This design was run with modified .lib files in place of the original ASAP7 PDK's. Gate delays, capacitances and power were changed (see the excerpt below), so these are not the results of the original ASAP7. The PDK's .lef, .gds and wire RC files are unchanged.

File: config.mk
export PLATFORM = asap7
export DESIGN_NAME = dmem_arbiter
export DESIGN_NICKNAME = d
export VERILOG_FILES = /design/src/rtl/dmem_arbiter.sv
export SDC_FILE = /design/constraint.sdc
export NUM_CORES = 1
export LEC_CHECK = 0
export BC_NLDM_LIB_FILES = /design/modified/asap7sc7p5t_AO_RVT_FF_nldm_211120.lib /design/modified/asap7sc7p5t_INVBUF_RVT_FF_nldm_220122.lib /design/modified/asap7sc7p5t_OA_RVT_FF_nldm_211120.lib /design/modified/asap7sc7p5t_SIMPLE_RVT_FF_nldm_211120.lib /design/modified/asap7sc7p5t_SEQ_RVT_FF_nldm_220123.lib
export BUFFER_PORTS_ARGS = -buffer_cell BUFx3_ASAP7_75t_R
export CORE_MARGIN = 3
export CORE_UTILIZATION = 35
export CORNER = BC
export DETAILED_ROUTE_END_ITERATION = 8
export PLACE_DENSITY = 0.69
export RECOVER_POWER = 50
export SLEW_MARGIN = 20
export SYNTH_ARGS = -nofsm -noshare
export SYNTH_HDL_FRONTEND = slang
export SYNTH_SLANG_ARGS = --single-unit
File: constraint.sdc
# times in ps, capacitances in fF
create_clock -name clk_i -period 181 [get_ports clk_i]
set_input_delay 36.2 -clock clk_i [delete_from_list [all_inputs] [get_ports clk_i]]
set_output_delay 36.2 -clock clk_i [all_outputs]
set_load 5 [all_outputs]
File: src/rtl/dmem_arbiter.sv
// dmem_arbiter: shares one Data_Memory between the CPU load/store path
// (port 0) and a debug/loader master (port 1). Each transaction runs
// IDLE -> ACCESS -> RESP: the winner is latched in IDLE, the memory is
// strobed for exactly one cycle in ACCESS, and a one-cycle ack (with an
// error flag for misaligned addresses) is returned in RESP.
module dmem_arbiter #(
  parameter int ADDR_W = 32,
  parameter int DATA_W = 32
) (
  input  logic              clk_i,
  input  logic              rst_i,
  // Port 0: CPU load/store path
  input  logic              req0_i,
  input  logic              we0_i,
  input  logic [ADDR_W-1:0] addr0_i,
  input  logic [DATA_W-1:0] wdata0_i,
  output logic              ack0_o,
  output logic              err0_o,
  // Port 1: debug / loader master
  input  logic              req1_i,
  input  logic              we1_i,
  input  logic [ADDR_W-1:0] addr1_i,
  input  logic [DATA_W-1:0] wdata1_i,
  output logic              ack1_o,
  output logic              err1_o,
  // Shared read data, valid while an ack is high for a read
  output logic [DATA_W-1:0] rdata_o,
  // Data_Memory side
  output logic [ADDR_W-1:0] mem_addr_o,
  output logic [DATA_W-1:0] mem_wdata_o,
  output logic              mem_read_o,
  output logic              mem_write_o,
  input  logic [DATA_W-1:0] mem_rdata_i,
  // Status
  output logic              busy_o,
  output logic              owner_o
);

  typedef enum logic [1:0] {
    IDLE   = 2'd0,
    ACCESS = 2'd1,
    RESP   = 2'd2
  } state_t;

  state_t              state;

  // Latched transaction
  logic                lat_we;
  logic                lat_err;
  logic [ADDR_W-1:0]   lat_addr;
  logic [DATA_W-1:0]   lat_wdata;
  logic                owner;
  logic                last_grant;

  // Registered outputs
  logic [DATA_W-1:0]   rdata_q;
  logic                ack0_q;
  logic                ack1_q;
  logic                err0_q;
  logic                err1_q;
  logic                mem_read_q;
  logic                mem_write_q;
  logic                busy_q;

  // Winner selection and the winner's request fields
  logic                grant;
  logic                sel_we;
  logic [ADDR_W-1:0]   sel_addr;
  logic [DATA_W-1:0]   sel_wdata;
  logic                sel_misaligned;

  // Round-robin pick: a lone requester wins; on a tie the port that was
  // not served last wins.
  // NOTE: every always_comb output gets a default first so no path can
  // leave it unassigned and infer a latch.
  always_comb begin
    grant = 1'b0;
    if (req0_i && req1_i) begin
      grant = ~last_grant;
    end else if (req1_i) begin
      grant = 1'b1;
    end
  end

  // Mux the winning port's request fields onto the latch inputs.
  always_comb begin
    sel_we    = we0_i;
    sel_addr  = addr0_i;
    sel_wdata = wdata0_i;
    if (grant) begin
      sel_we    = we1_i;
      sel_addr  = addr1_i;
      sel_wdata = wdata1_i;
    end
    sel_misaligned = |sel_addr[1:0];
  end

  // Transaction sequencer: one registered FSM that owns every output, so
  // nothing at the boundary is decoded combinationally from inputs.
  // NOTE: sequential state uses non-blocking assignments so every register
  // samples pre-edge values regardless of statement order.
  always_ff @(posedge clk_i) begin
    if (rst_i) begin
      // Synchronous reset also serves as the mid-transaction abort: any
      // pending ack is dropped and the arbiter restarts from IDLE.
      state       <= IDLE;
      lat_we      <= 1'b0;
      lat_err     <= 1'b0;
      lat_addr    <= '0;
      lat_wdata   <= '0;
      owner       <= 1'b0;
      last_grant  <= 1'b1;
      rdata_q     <= '0;
      ack0_q      <= 1'b0;
      ack1_q      <= 1'b0;
      err0_q      <= 1'b0;
      err1_q      <= 1'b0;
      mem_read_q  <= 1'b0;
      mem_write_q <= 1'b0;
      busy_q      <= 1'b0;
    end else begin
      // Pulses default low; only the state that owns them raises them.
      ack0_q      <= 1'b0;
      ack1_q      <= 1'b0;
      err0_q      <= 1'b0;
      err1_q      <= 1'b0;
      mem_read_q  <= 1'b0;
      mem_write_q <= 1'b0;

      unique case (state)
        IDLE: begin
          if (req0_i || req1_i) begin
            owner       <= grant;
            lat_we      <= sel_we;
            lat_addr    <= sel_addr;
            lat_wdata   <= sel_wdata;
            lat_err     <= sel_misaligned;
            // Strobes are registered here so they are high for exactly
            // the ACCESS cycle; a misaligned request never touches memory.
            mem_write_q <= sel_we & ~sel_misaligned;
            mem_read_q  <= ~sel_we & ~sel_misaligned;
            busy_q      <= 1'b1;
            state       <= ACCESS;
          end
        end

        ACCESS: begin
          // Memory read is combinational, so its data is valid now.
          if (lat_we || lat_err) begin
            rdata_q <= '0;
          end else begin
            rdata_q <= mem_rdata_i;
          end
          ack0_q <= ~owner;
          ack1_q <= owner;
          err0_q <= ~owner & lat_err;
          err1_q <= owner & lat_err;
          state  <= RESP;
        end

        RESP: begin
          // Fairness pointer moves only once a transaction completes, so an
          // aborted transaction does not count as served.
          last_grant <= owner;
          busy_q     <= 1'b0;
          state      <= IDLE;
        end

        default: begin
          busy_q <= 1'b0;
          state  <= IDLE;
        end
      endcase
    end
  end

  assign ack0_o      = ack0_q;
  assign ack1_o      = ack1_q;
  assign err0_o      = err0_q;
  assign err1_o      = err1_q;
  assign rdata_o     = rdata_q;
  assign mem_addr_o  = lat_addr;
  assign mem_wdata_o = lat_wdata;
  assign mem_read_o  = mem_read_q;
  assign mem_write_o = mem_write_q;
  assign busy_o      = busy_q;
  assign owner_o     = owner;

endmodule

File: asap7_excerpts/config.mk
# Excerpt of asap7/config.mk
# The design's config.mk overrides what is set with ?=.
export DONT_USE_CELLS          = *x1p*_ASAP7* *xp*_ASAP7*
export DONT_USE_CELLS          += SDF* ICG*
export PLACE_DENSITY ?= 0.60
export MIN_ROUTING_LAYER       ?= M2
export MIN_CLK_ROUTING_LAYER   ?= M4
export MAX_ROUTING_LAYER       ?= M7
File: asap7_excerpts/tech.lef
# Excerpt of asap7/lef/asap7_tech_1x_201209.lef
LAYER M1
  TYPE ROUTING ;
  DIRECTION VERTICAL ;
  PITCH 0.036 ;
  WIDTH 0.018 ;
END M1
LAYER M2
  TYPE ROUTING ;
  DIRECTION HORIZONTAL ;
  WIDTH 0.018 ;
  PITCH 0.045 0.036 ;
END M2
LAYER M3
  TYPE ROUTING ;
  DIRECTION VERTICAL ;
  PITCH 0.036 ;
  WIDTH 0.018 ;
END M3
LAYER M4
  TYPE ROUTING ;
  DIRECTION HORIZONTAL ;
  PITCH 0.048 ;
  WIDTH 0.024 ;
END M4
LAYER M5
  TYPE ROUTING ;
  DIRECTION VERTICAL ;
  PITCH 0.048 ;
  WIDTH 0.024 ;
END M5
LAYER M6
  TYPE ROUTING ;
  DIRECTION HORIZONTAL ;
  PITCH 0.064 ;
  WIDTH 0.032 ;
END M6
LAYER M7
  TYPE ROUTING ;
  DIRECTION VERTICAL ;
  PITCH 0.064 ;
  WIDTH 0.032 ;
  TYPE ROUTING ;
  DIRECTION VERTICAL ;
END M7
# Excerpt of asap7/lef/asap7sc7p5t_28_R_1x_220121a.lef
SITE asap7sc7p5t
  CLASS CORE ;
  SIZE 0.054 BY 0.270 ;
END asap7sc7p5t
File: asap7_excerpts/setRC.tcl
# Excerpt of asap7/setRC.tcl
# Resistance in kohm and capacitance in fF, per um of wire. Final timing uses extracted values instead.
set_layer_rc -layer M2 -resistance 4.62311E-02 -capacitance 1.84542E-01
set_layer_rc -layer M3 -resistance 3.63251E-02 -capacitance 1.53955E-01
set_layer_rc -layer M4 -resistance 2.03083E-02 -capacitance 1.89434E-01
set_layer_rc -layer M5 -resistance 1.93005E-02 -capacitance 1.71593E-01
set_layer_rc -layer M6 -resistance 1.18619E-02 -capacitance 1.76146E-01
set_layer_rc -layer M7 -resistance 1.25311E-02 -capacitance 1.47030E-01
set_wire_rc -signal -resistance 3.23151E-02 -capacitance 1.73323E-01
set_wire_rc -clock -resistance 5.13971E-02 -capacitance 1.44549E-01
File: asap7_excerpts/modified/cells.lib
/* modified .lib: these are not the original PDK's values */
/* An excerpt, not the whole library; the values are the modified ones that the flow read. It holds,
   for a selection of cell families, the type with the most total area after synthesis of run 1. It
   also covers part of the worst setup path after layout of run 1. Delay tables are given for some
   arcs of that path, cut to the rows and columns near its slews and loads. Further tables are
   examples, with their first few index points only. Units and nominal conditions, the same in each
   file, are given once. Everything else is left out. */
/* /design/modified/asap7sc7p5t_AO_RVT_FF_nldm_211120.lib (modified) */
library (asap7sc7p5t_AO_RVT_FF_nldm_211120) {
  delay_model : table_lookup;
  capacitive_load_unit (1,ff);
  leakage_power_unit : "1pW";
  time_unit : "1ps";
  voltage_unit : "1V";
  nom_voltage : 0.77;
  lu_table_template (delay_template_7x7_x1) {
    variable_1 : input_net_transition;
    variable_2 : total_output_net_capacitance;
  }
  power_lut_template (power_template_7x7_x1) {
    variable_1 : input_transition_time;
    variable_2 : total_output_net_capacitance;
  }
  cell (AO22x1_ASAP7_75t_R) {
    area : 0.13122;
    leakage_power () {
      value : 37.3764;
    }
    pin (Y) {
      direction : output;
      function : "(A1 * A2) + (B1 * B2)";
      timing () {
        related_pin : "A1";
        timing_sense : positive_unate;
        timing_type : combinational;
        cell_rise (delay_template_7x7_x1) {
          index_1 ("5, 10, 20");
          index_2 ("0.72, 1.44, 2.88");
          values ( \
            "21.946, 25.4553, 31.5109", \
            "23.3059, 26.8106, 32.866", \
            "25.8751, 29.3964, 35.4606" \
          );
        }
      }
      internal_power () {
        related_pin : "B2";
        when : "(!A1 * !A2 * B1)";
        rise_power (power_template_7x7_x1) {
          index_1 ("5, 10");
          index_2 ("0.72, 1.44, 2.88");
          values ( \
            "0.0785496, 0.0817614, 0.0852462", \
            "0.0758844, 0.078909, 0.0824358" \
          );
        }
      }
    }
    pin (A1) {
      direction : input;
      capacitance : 0.336248;
    }
    pin (A2) {
      direction : input;
      capacitance : 0.365385;
    }
    pin (B1) {
      direction : input;
      capacitance : 0.355984;
    }
    pin (B2) {
      direction : input;
      capacitance : 0.377564;
    }
  }
}
/* /design/modified/asap7sc7p5t_INVBUF_RVT_FF_nldm_220122.lib (modified) */
library (asap7sc7p5t_INVBUF_RVT_FF_nldm_211120) {
  lu_table_template (delay_template_7x7_x1) {
    variable_1 : input_net_transition;
    variable_2 : total_output_net_capacitance;
  }
  cell (BUFx2_ASAP7_75t_R) {
    area : 0.0729;
    leakage_power () {
      value : 39.1404;
    }
    pin (Y) {
      direction : output;
      function : "A";
    }
    pin (A) {
      direction : input;
      capacitance : 0.640517;
    }
  }
  cell (BUFx6f_ASAP7_75t_R) {
    area : 0.1458;
    pin (Y) {
      direction : output;
      function : "A";
      timing () {
        related_pin : "A";
        timing_sense : positive_unate;
        timing_type : combinational;
        cell_rise (delay_template_7x7_x1) {
          index_1 ("20, 40, 80");
          index_2 ("5.76, 11.52");
          values ( \
            "27.3702, 32.0788", \
            "33.0391, 37.8658", \
            "40.459, 45.4468" \
          );
        }
      }
    }
    pin (A) {
      direction : input;
      capacitance : 1.47981;
    }
  }
  cell (INVx1_ASAP7_75t_R) {
    area : 0.04374;
    leakage_power () {
      value : 15.6558;
    }
    pin (Y) {
      direction : output;
      function : "!A";
    }
    pin (A) {
      direction : input;
      capacitance : 0.724739;
    }
  }
  cell (INVx2_ASAP7_75t_R) {
    area : 0.05832;
    pin (Y) {
      direction : output;
      function : "!A";
      timing () {
        related_pin : "A";
        timing_sense : negative_unate;
        timing_type : combinational;
        cell_rise (delay_template_7x7_x1) {
          index_1 ("10, 20, 40");
          index_2 ("1.44, 2.88");
          values ( \
            "9.47895, 12.8792", \
            "12.471, 17.007", \
            "16.5768, 22.5762" \
          );
        }
      }
    }
    pin (A) {
      direction : input;
      capacitance : 1.39968;
    }
  }
}
/* /design/modified/asap7sc7p5t_OA_RVT_FF_nldm_211120.lib (modified) */
library (asap7sc7p5t_OA_RVT_FF_nldm_211120) {
  lu_table_template (delay_template_7x7_x1) {
    variable_1 : input_net_transition;
    variable_2 : total_output_net_capacitance;
  }
  power_lut_template (power_template_7x7_x1) {
    variable_1 : input_transition_time;
    variable_2 : total_output_net_capacitance;
  }
  cell (OA211x2_ASAP7_75t_R) {
    area : 0.11664;
    leakage_power () {
      value : 81.3038;
    }
    pin (Y) {
      direction : output;
      function : "(A1 * B * C) + (A2 * B * C)";
      timing () {
        related_pin : "A1";
        timing_sense : positive_unate;
        timing_type : combinational;
        cell_rise (delay_template_7x7_x1) {
          index_1 ("5, 10, 20");
          index_2 ("1.44, 2.88, 5.76");
          values ( \
            "20.5205, 23.5781, 28.6281", \
            "22.0254, 24.9815, 30.0558", \
            "24.9228, 27.9507, 33.0059" \
          );
        }
      }
      internal_power () {
        related_pin : "C";
        when : "(!A1 * A2 * B)";
        rise_power (power_template_7x7_x1) {
          index_1 ("5, 10, 20");
          index_2 ("1.44, 2.88, 5.76");
          values ( \
            "0.195916, 0.201037, 0.20892", \
            "0.194099, 0.199047, 0.206998", \
            "0.191844, 0.196024, 0.198462" \
          );
        }
      }
    }
    pin (A1) {
      direction : input;
      capacitance : 0.514108;
    }
    pin (A2) {
      direction : input;
      capacitance : 0.541898;
    }
    pin (B) {
      direction : input;
      capacitance : 0.415166;
    }
    pin (C) {
      direction : input;
      capacitance : 0.424898;
    }
  }
}
/* /design/modified/asap7sc7p5t_SIMPLE_RVT_FF_nldm_211120.lib (modified) */
library (asap7sc7p5t_SIMPLE_RVT_FF_nldm_250407) {
  lu_table_template (delay_template_7x7) {
    variable_1 : input_net_transition;
    variable_2 : total_output_net_capacitance;
  }
  cell (AND2x2_ASAP7_75t_R) {
    area : 0.08748;
    cell_leakage_power : 63.0588;
    leakage_power () {
      value : 63.0588;
    }
    pin (Y) {
      direction : output;
      function : "(A * B)";
      timing () {
        related_pin : "A";
        timing_sense : positive_unate;
        timing_type : combinational;
        cell_rise (delay_template_7x7) {
          index_1 ("5, 10");
          index_2 ("1.44, 2.88, 5.76");
          values ( \
            "17.7384, 20.7757, 26.0151", \
            "18.9223, 21.9568, 27.1893" \
          );
        }
      }
    }
    pin (A) {
      direction : input;
      capacitance : 0.497664;
    }
    pin (B) {
      direction : input;
      capacitance : 0.50777;
    }
  }
  cell (NAND2x1_ASAP7_75t_R) {
    area : 0.08748;
    cell_leakage_power : 62.0694;
    leakage_power () {
      value : 62.0694;
    }
    pin (Y) {
      direction : output;
      function : "(!A) + (!B)";
      timing () {
        related_pin : "A";
        timing_sense : negative_unate;
        timing_type : combinational;
        cell_rise (delay_template_7x7) {
          index_1 ("5, 10, 20");
          index_2 ("0.72, 1.44, 2.88");
          values ( \
            "12.0202, 15.1237, 21.1564", \
            "14.5607, 17.6827, 23.7565", \
            "19.0562, 22.7709, 29.0842" \
          );
        }
      }
    }
    pin (A) {
      direction : input;
      capacitance : 1.0574;
    }
    pin (B) {
      direction : input;
      capacitance : 1.05894;
    }
  }
  cell (NOR2x1_ASAP7_75t_R) {
    area : 0.08748;
    cell_leakage_power : 19.7253;
    leakage_power () {
      value : 19.7253;
    }
    pin (Y) {
      direction : output;
      function : "(!A * !B)";
      timing () {
        related_pin : "A";
        timing_sense : negative_unate;
        timing_type : combinational;
        cell_rise (delay_template_7x7) {
          index_1 ("5, 10");
          index_2 ("0.72, 1.44, 2.88");
          values ( \
            "6.10934, 7.81028, 11.1371", \
            "7.20671, 8.96194, 12.3054" \
          );
        }
      }
    }
    pin (A) {
      direction : input;
      capacitance : 1.27464;
    }
    pin (B) {
      direction : input;
      capacitance : 1.2919;
    }
  }
  cell (OR4x1_ASAP7_75t_R) {
    area : 0.10206;
    cell_leakage_power : 47.8031;
    leakage_power () {
      value : 47.8031;
    }
    pin (Y) {
      direction : output;
      function : "(A) + (B) + (C) + (D)";
      timing () {
        related_pin : "A";
        timing_sense : positive_unate;
        timing_type : combinational;
        cell_rise (delay_template_7x7) {
          index_1 ("5, 10");
          index_2 ("0.72, 1.44");
          values ( \
            "15.9092, 19.194", \
            "18.1823, 21.4711" \
          );
        }
      }
    }
    pin (A) {
      direction : input;
      capacitance : 0.670069;
    }
    pin (B) {
      direction : input;
      capacitance : 0.625918;
    }
    pin (C) {
      direction : input;
      capacitance : 0.624581;
    }
    pin (D) {
      direction : input;
      capacitance : 0.643052;
    }
  }
}
/* /design/modified/asap7sc7p5t_SEQ_RVT_FF_nldm_220123.lib (modified) */
library (asap7sc7p5t_SEQ_RVT_FF_nldm_220123) {
  lu_table_template (delay_template_7x7) {
    variable_1 : input_net_transition;
    variable_2 : total_output_net_capacitance;
  }
  power_lut_template (passive_power_template_7x1) {
    variable_1 : input_transition_time;
  }
  cell (DFFHQNx1_ASAP7_75t_R) {
    area : 0.2916;
    leakage_power () {
      value : 76.856;
    }
    pin (QN) {
      direction : output;
      function : "IQN";
      timing () {
        related_pin : "CLK";
        timing_sense : non_unate;
        timing_type : rising_edge;
        cell_fall (delay_template_7x7) {
          index_1 ("20, 40");
          index_2 ("1.44, 2.88, 5.76");
          values ( \
            "38.4318, 43.9727, 52.4801", \
            "42.1961, 47.7358, 56.243" \
          );
        }
      }
    }
    pin (CLK) {
      direction : input;
      capacitance : 0.475029;
      internal_power () {
        when : "(!D * !QN)";
        fall_power (passive_power_template_7x1) {
          index_1 ("5, 10");
          values ( \
            "0.693441, 0.687844" \
          );
        }
      }
    }
    pin (D) {
      direction : input;
      capacitance : 0.565429;
    }
    ff (IQN,IQNN) {
      clocked_on : "CLK";
      next_state : "!D";
    }
  }
}
# results with the modified .lib
* Cells and area after synthesis of run 1, for the excerpt's cell types
Cells by type:
- DFFHQNx1 | number 109, area 31.784 µm²
- OA211x2 | number 66, area 7.698 µm²
- AO22x1 | number 58, area 7.611 µm²
- INVx1 | number 110, area 4.811 µm²
- AND2x2 | number 33, area 2.887 µm²
- BUFx2 | number 36, area 2.624 µm²
- BUFx6f | number 6, area 0.875 µm²
- NAND2x1 | number 4, area 0.350 µm²
- NOR2x1 | number 2, area 0.175 µm²
- OR4x1 | number 1, area 0.102 µm²
- INVx2 | number 1, area 0.058 µm²
- types not in the excerpt (14) | number 134, area 14.522 µm²
- all cells | number 560, area 73.498 µm²

* Worst setup path after layout of run 1, arc by arc
Loads are pin plus wire capacitance. Wire resistance can move a delay away from a plain table lookup.
Launch: path type reg2out, launch clock arrival 86.0 ps
Arcs:
- DFFHQNx1 | pins CLK->QN, edges rise->fall, input wire delay 0.0 ps, input transition 38.2 ps, fanout 4, load capacitance 3.56 fF, arc delay 49.2 ps
- INVx2 | pins A->Y, edges fall->rise, input wire delay 0.5 ps, input transition 27.8 ps, fanout 2, load capacitance 2.49 fF, arc delay 17.7 ps
- BUFx6f | pins A->Y, edges rise->rise, input wire delay 0.2 ps, input transition 21.6 ps, fanout 1, load capacitance 6.18 fF, arc delay 27.4 ps
At the end point: arrival time 183.0 ps, data required time 144.8 ps, path slack -38.2 ps

# results with the modified .lib
==> results.md, run 1 <==
- Status: finished, violations left
- Failing checks: setup timing
- Top cells by area, synth: DFFHQNx1 (43%), OA211x2 (10%), AO22x1 (10%)
- Post-DP HPWL: just over 2000 um
- Fin util: between 60% and 70%
- Clk Tree Root Cell: BUFx4
- Synth Flop Type: DFFHQNx1
- Synth Instances: 560
- Area Overhead vs Synth: 67.8%
- Peak VDD IR: 0.00576 V
- Required time of the critical path: 145 ps
- Area leader, netlist: DFFHQNx1
- Inserted Clock Buffers: 9
- Final WS setup: -38.2 ps
- RSZ-0062 raised after global routing: yes
- Core Area: a little over 200 um2
- Slew HR: a little over 80%
- Die width: 20.5 um
- Post-layout net count: 1124
- # placed instances: 899
- Cell Count, Final, Fillers Out: roughly 1.1k
- Flops & latches, synth: roughly 110
- Synth top area share: between 40% and 50%
- Worst-path fanout max: 4
- Top post-synthesis cells by count: INVx1 (110), DFFHQNx1 (109), AO21x1 (66), OA211x2 (66), AO22x1 (58)
- Clock skew: approximately 6 ps
- Vias/cell: around 6.7
- Total GRT Usage: around 8.3%
- Vias in the first global route: slightly below 7k
- First-pass iteration count of the detailed router: 5
- Max Freq: between 4 and 5 GHz
- Leakage power: about 44 nW
- Post-Syn Area: 73.5 um2
- Worst min-delay path category: input port to register
- Crit Path Category: register to output pin
- Final setup fails: 206
- Routed wl M4: slightly below 500 um
- Top-count cell post-synth: INVx1
- Synth cell types: 25
- Post-route ant nets: 0
- TritonCTS clock tree: done
- Clock transition at the registers of the reported paths: 38 ps
- Skew-Pair Late Insertion Delay: around 86 ps
- Overflow after GRT: 0
- Startpoint types: register
- Largest net degree at the start of global routing: 36
- Drt total wl: roughly 3000 um
- Die Height: between 20 and 25 um
- Tcrit/Tclk final: 121%
- Power per Cell Area: around 20000 nW/um2
- Arrival @ worst endpoint: around 180 ps
- M2 WL: about 970 um
- Rows: 52
- Share of cells above drive strength 1: approximately 75%
- H-tree depth: 3
- First-pass GRT wire length: 4190 um
- Register area share after synthesis: between 40% and 50%
- Placer Congestion: ~0.54
- Sink Count: approximately 110
- Antenna cells: 0
- Max clock buf depth: 2
- Routed wire length per instance: roughly 2.8 um
- Total nets after synthesis: approximately 730
- M3 WL: between 1000 and 1500 um
- Initial Util: a little over a third
- Via count: roughly 7.1k
- Warnings, synthesis: 1
- Fillers: roughly 1.0k
- R2r setup slk: -25 ps
- Mean Syn Cell Area: between 0.1 and 0.15 um2
- Least-Margin Pin Slew: ~57 ps
- Maxcap violations: 0
- Hold slack: 5.67 ps
- Final-report hold violation count: 0
- Detailed Route Iter0 Violations: ~190
- I/O pins: between 200 and 300
- # DRC: 0
- Die footprint: 420 um2
- Post-synth ARST share: 0%
- IO buf count: between 200 and 300
- CP endpoint kind: output pin
- TNS Setup: -4254 ps
- Slew Limit Fails: 0
- Minimum clock period: 219 ps
[final cells by class]
cell class	instances	area (um2)	area share [%]
clock buffer	11	1.56	1.27
clock inverter	5	0.846	0.686
inverter	112	6.43	5.21
multi-input combinational	294	34.0	27.6
sequential	109	31.8	25.8
tap	104	3.03	2.46
timing repair buffer	432	45.6	37.0
[report_power, final]
part	leakage, nW	switching (mW)	internal [mW]
combinational	34.6	0.388	0.482
clock	0.755	0.323	0.249
sequential	9.07	0.0420	0.960
[worst paths after layout]
path             from           to  cells past startpoint
max           owner_o      owner_o                      2
min             we0_i  mem_write_o                      4
max reg2reg  state[0]   rdata_o[2]                      5
min reg2reg   owner_o       err0_o                      1
[per-layer routing]
| layer | share of wire [%] | track usage (%) | vias to the layer above |
|---|---|---|---|
| M7 | 0 | 0 | - |
| M6 | 0.10 | 0 | 0 |
| M5 | 12 | 6.08 | 2 |
| M4 | 16 | 6.09 | 176 |
| M3 | 40 | 14.1 | 536 |
| M2 | 32 | 15.4 | 3685 |
| M1 | - | - | 2742 |
[repair_timing]
| item | 4_1_cts | 5_1_grt |
|---|---|---|
| resized for setup | 380 | 23 |
| endpoints found under the hold margin | 102 | 2 |
| pin swaps | 22 | 5 |
| setup endpoints to repair | 205 | 206 |
| hold buffers | 103 | 2 |
| setup buffers | 16 | 0 |
| cloned | 32 | 0 |
[per-stage QoR]
stage	power, mW	cell area [um2]	worst slack (ps)
global placement	1.64	97.9	-26.4
global route	2.51	123	-45.5
finish	2.44	123	-38.2
floorplan	1.39	74.2	-5.46
CTS	2.45	123	-40.3
detailed placement	1.64	97.9	-27.1
[layout by cell type (no fill, tap or decap)]
cell type       n
AND2x2         33
AND3x1          4
AND3x4          5
AND4x2          1
AO21x1         66
AO22x1         38
AO22x2         60
AO32x1          1
AOI211x1        1
AOI21x1         1
BUFx12f        11
BUFx16f         2
BUFx2         109
BUFx3         183
BUFx4           9
BUFx4f          1
BUFx6f        128
CKINVDCx5p33    2
DFFHQNx1      107
DFFHQNx2        2
INVx1           8
INVx2         104
INVx3           3
NAND2x1         3
NAND2x2         5
NOR2x1          2
OA211x2        66
OA21x2          3
OAI21x1         3
OR3x1           1
OR4x1           1
[cells by family (layout without fill, tap and decap cells)]
family	after synthesis	after routing	share of synthesized area (%)
compound gates	238	239	37.9
buf+inv	166	560	13.2
flops	109	109	43.2
simple gates	47	55	5.65
[worst max-delay path: stages, from the launching register on]
cell      delay, ps
DFFHQNx1         49
INVx2            18
BUFx6f           27
[sequential cells by signal (all words and copies together) (netlist names)]
signal / flops
ack0_o: 1
ack1_o: 1
busy_o: 1
err0_o: 1
err1_o: 1
last_grant: 1
lat_err: 1
lat_we: 1
mem_addr_o: 32
mem_read_o: 1
mem_wdata_o: 32
mem_write_o: 1
owner_o: 1
rdata_o: 32
state: 2
(Power assumes the default switching activity.)
==> inputs of run 2 (changes only) <==
CTS_BUF_LIST = BUFx16f_ASAP7_75t_R   (was unset)
# results with the modified .lib
==> run 2 against run 1 <==
Combinational power fell by 13%; largest cell class unchanged; the run still ends with setup timing unresolved; worst setup slack gained 21 ps; global-route usage fell by 0.81 points.
==> results.md, run 2 (synthesized netlist as in run 1, its figures left out) <==
- Final-report hold violation count: 0
- Switching share of total power: about 28%
- Die width: between 20 and 25 um
- Fin util: 55.9%
- Slew HR: just over 70%
- Sequential share of power: between 30 and 40%
- TritonCTS clock tree: done
- Psw: about 0.77 mW
- Required time of the critical path: 237 ps
- Initial Util: around 36%
- # placed instances: ~900
- Power per Cell Area: around 24000 nW/um2
- Internal power: 1.96 mW
- Crit Path Category: register to register
- Cell Count, Final, Fillers Out: between 900 and 1k
- Detailed Route Iter0 Violations: 200
- R2r setup slk: -17 ps
- Startpoint types: register
- Final Power: 2.73 mW
- Max clock buf depth: 2
- Inserted Clock Buffers: 9
- Fillers: roughly 1.1k
- Die footprint: 420 um2
- TNS Setup: -1053 ps
- Drt total wl: about 2700 um
- Clk Tree Root Cell: BUFx16f
- RSZ-0062 raised after global routing: yes
- Minimum clock period: 198 ps
- Arrival @ worst endpoint: around 250 ps
- Failing checks: setup timing
- Leakage power: about 40 nW
- Rows: 52
- Via count: about 6.4k
- Clock power share: around 36%
- # DRC: 0
- Skew-Pair Late Insertion Delay: around 65 ps
- First-pass iteration count of the detailed router: 4
- Post-route ant nets: 0
- Maxcap violations: 0
- Worst-path fanout max: 7
- Overflow after GRT: 0
- Vias/cell: 6.84
- Post-layout net count: between 900 and 1k
- IO buf count: between 200 and 300
- Status: finished, violations left
- Worst min-delay path category: input port to register
- Area Overhead vs Synth: 54.1%
- Final WS setup: -16.9 ps
- Least-Margin Pin Slew: approximately 90 ps
- Sink Count: between 100 and 150
- Largest net degree at the start of global routing: 36
- Clock transition at the registers of the reported paths: between 15 and 20 ps
- Max Freq: around 5.1 GHz
- Most common cell after layout, fill and taps aside: BUFx3
- I/O pins: 270
- Antenna cells: 0
- CP endpoint kind: register
- Vias in the first global route: between 6k and 7k
- Clock skew: roughly 3.8 ps
- Most frequent cells in the layout: BUFx3 (181), BUFx6f (124), DFFHQNx1 (107), INVx2 (104)
- Post-DP HPWL: around 2000 um
- H-tree depth: 3
- Die Height: ~20 um
- Total GRT Usage: ~7.5%
- FF/Latch Area: 31.8 um2
- Tcrit/Tclk final: 109%
- Peak VDD IR: just over 0.009 V
- Core Area: 202 um2
- Multi-input logic area: about 33 um2
- First-pass GRT wire length: between 3000 and 4000 um
- Placer Congestion: ~0.54
- Routed wire length per instance: about 2.9 um
- Slew Limit Fails: 0
- Final setup fails: 111
- Share of cells above drive strength 1: between 70% and 80%
- Comb pwr share: between 20% and 30%
## run 2: cell types whose count changed in the layout (fill, tap and decap cells not counted), sizes merged
cell and delta:
AND3 -3, BUF -124, OAI21 -1, NAND2 -1
## run 2: cell type report
| type | instances | area share (%) |
|---|---|---|
| Timing Repair Buffer | 308 | 30.5 |
| Multi-Input combinational cell | 289 | 29.2 |
| Sequential cell | 109 | 28.1 |
| Inverter | 112 | 5.70 |
| Clock buffer | 11 | 3.12 |
| Tap cell | 104 | 2.68 |
| Clock inverter | 5 | 0.747 |
## run 2: power groups by stage
stage,sequential [mW],combinational (mW),clock [mW]
2_1_floorplan,1.01,0.381,0
3_3_place_gp,1.02,0.619,0
3_5_place_dp,1.02,0.619,0
4_1_cts,1.00,0.739,0.982
5_1_grt,1.01,0.786,1.01
6_report,1.00,0.755,0.971
## run 2: worst paths after layout
check             startpoint              to  depth (start not counted)
setup / recovery  last_grant  mem_wdata_o[3]                          5
hold / removal         we0_i     mem_write_o                          3
hold reg to reg      owner_o          err0_o                          1
setup reg to reg  last_grant  mem_wdata_o[3]                          5
## run 2: timing repair
action | in CTS | in global routing
endpoints found under the setup margin | 187 | 206
setup buffers | 7 | 2
pin swaps | 38 | 20
hold buffers | 1 | 0
hold endpoints to repair | 1 | 0
gates cloned | 8 | 5
gates resized for setup | 319 | 43
## run 2: critical path, stage by stage (launching register included)
cell	delay (ps)
DFFHQNx2	53
OAI21x1	23
BUFx6f	32
BUFx3	32
AO21x1	23
AO22x2	23
## run 2: per-stage QoR
step	hold WS [ps]	cell area (um2)	setup WS, ps
after floorplan	41.3	74.2	-5.46
after global placement	44.0	97.9	-26.4
after detailed placement	44.2	97.9	-27.1
after CTS	1.87	112	-16.2
after global routing	1.75	113	-21.6
final	5.39	113	-16.9
## run 2: layer usage
layer  GRT usage [%]  wire [um]  vias up
M1                 -          -     2475
M2              13.4        874     3295
M3              11.9       1010      479
M4              6.29        468      164
M5              6.38        379        0
M6                 0          0        0
M7                 0          0        -
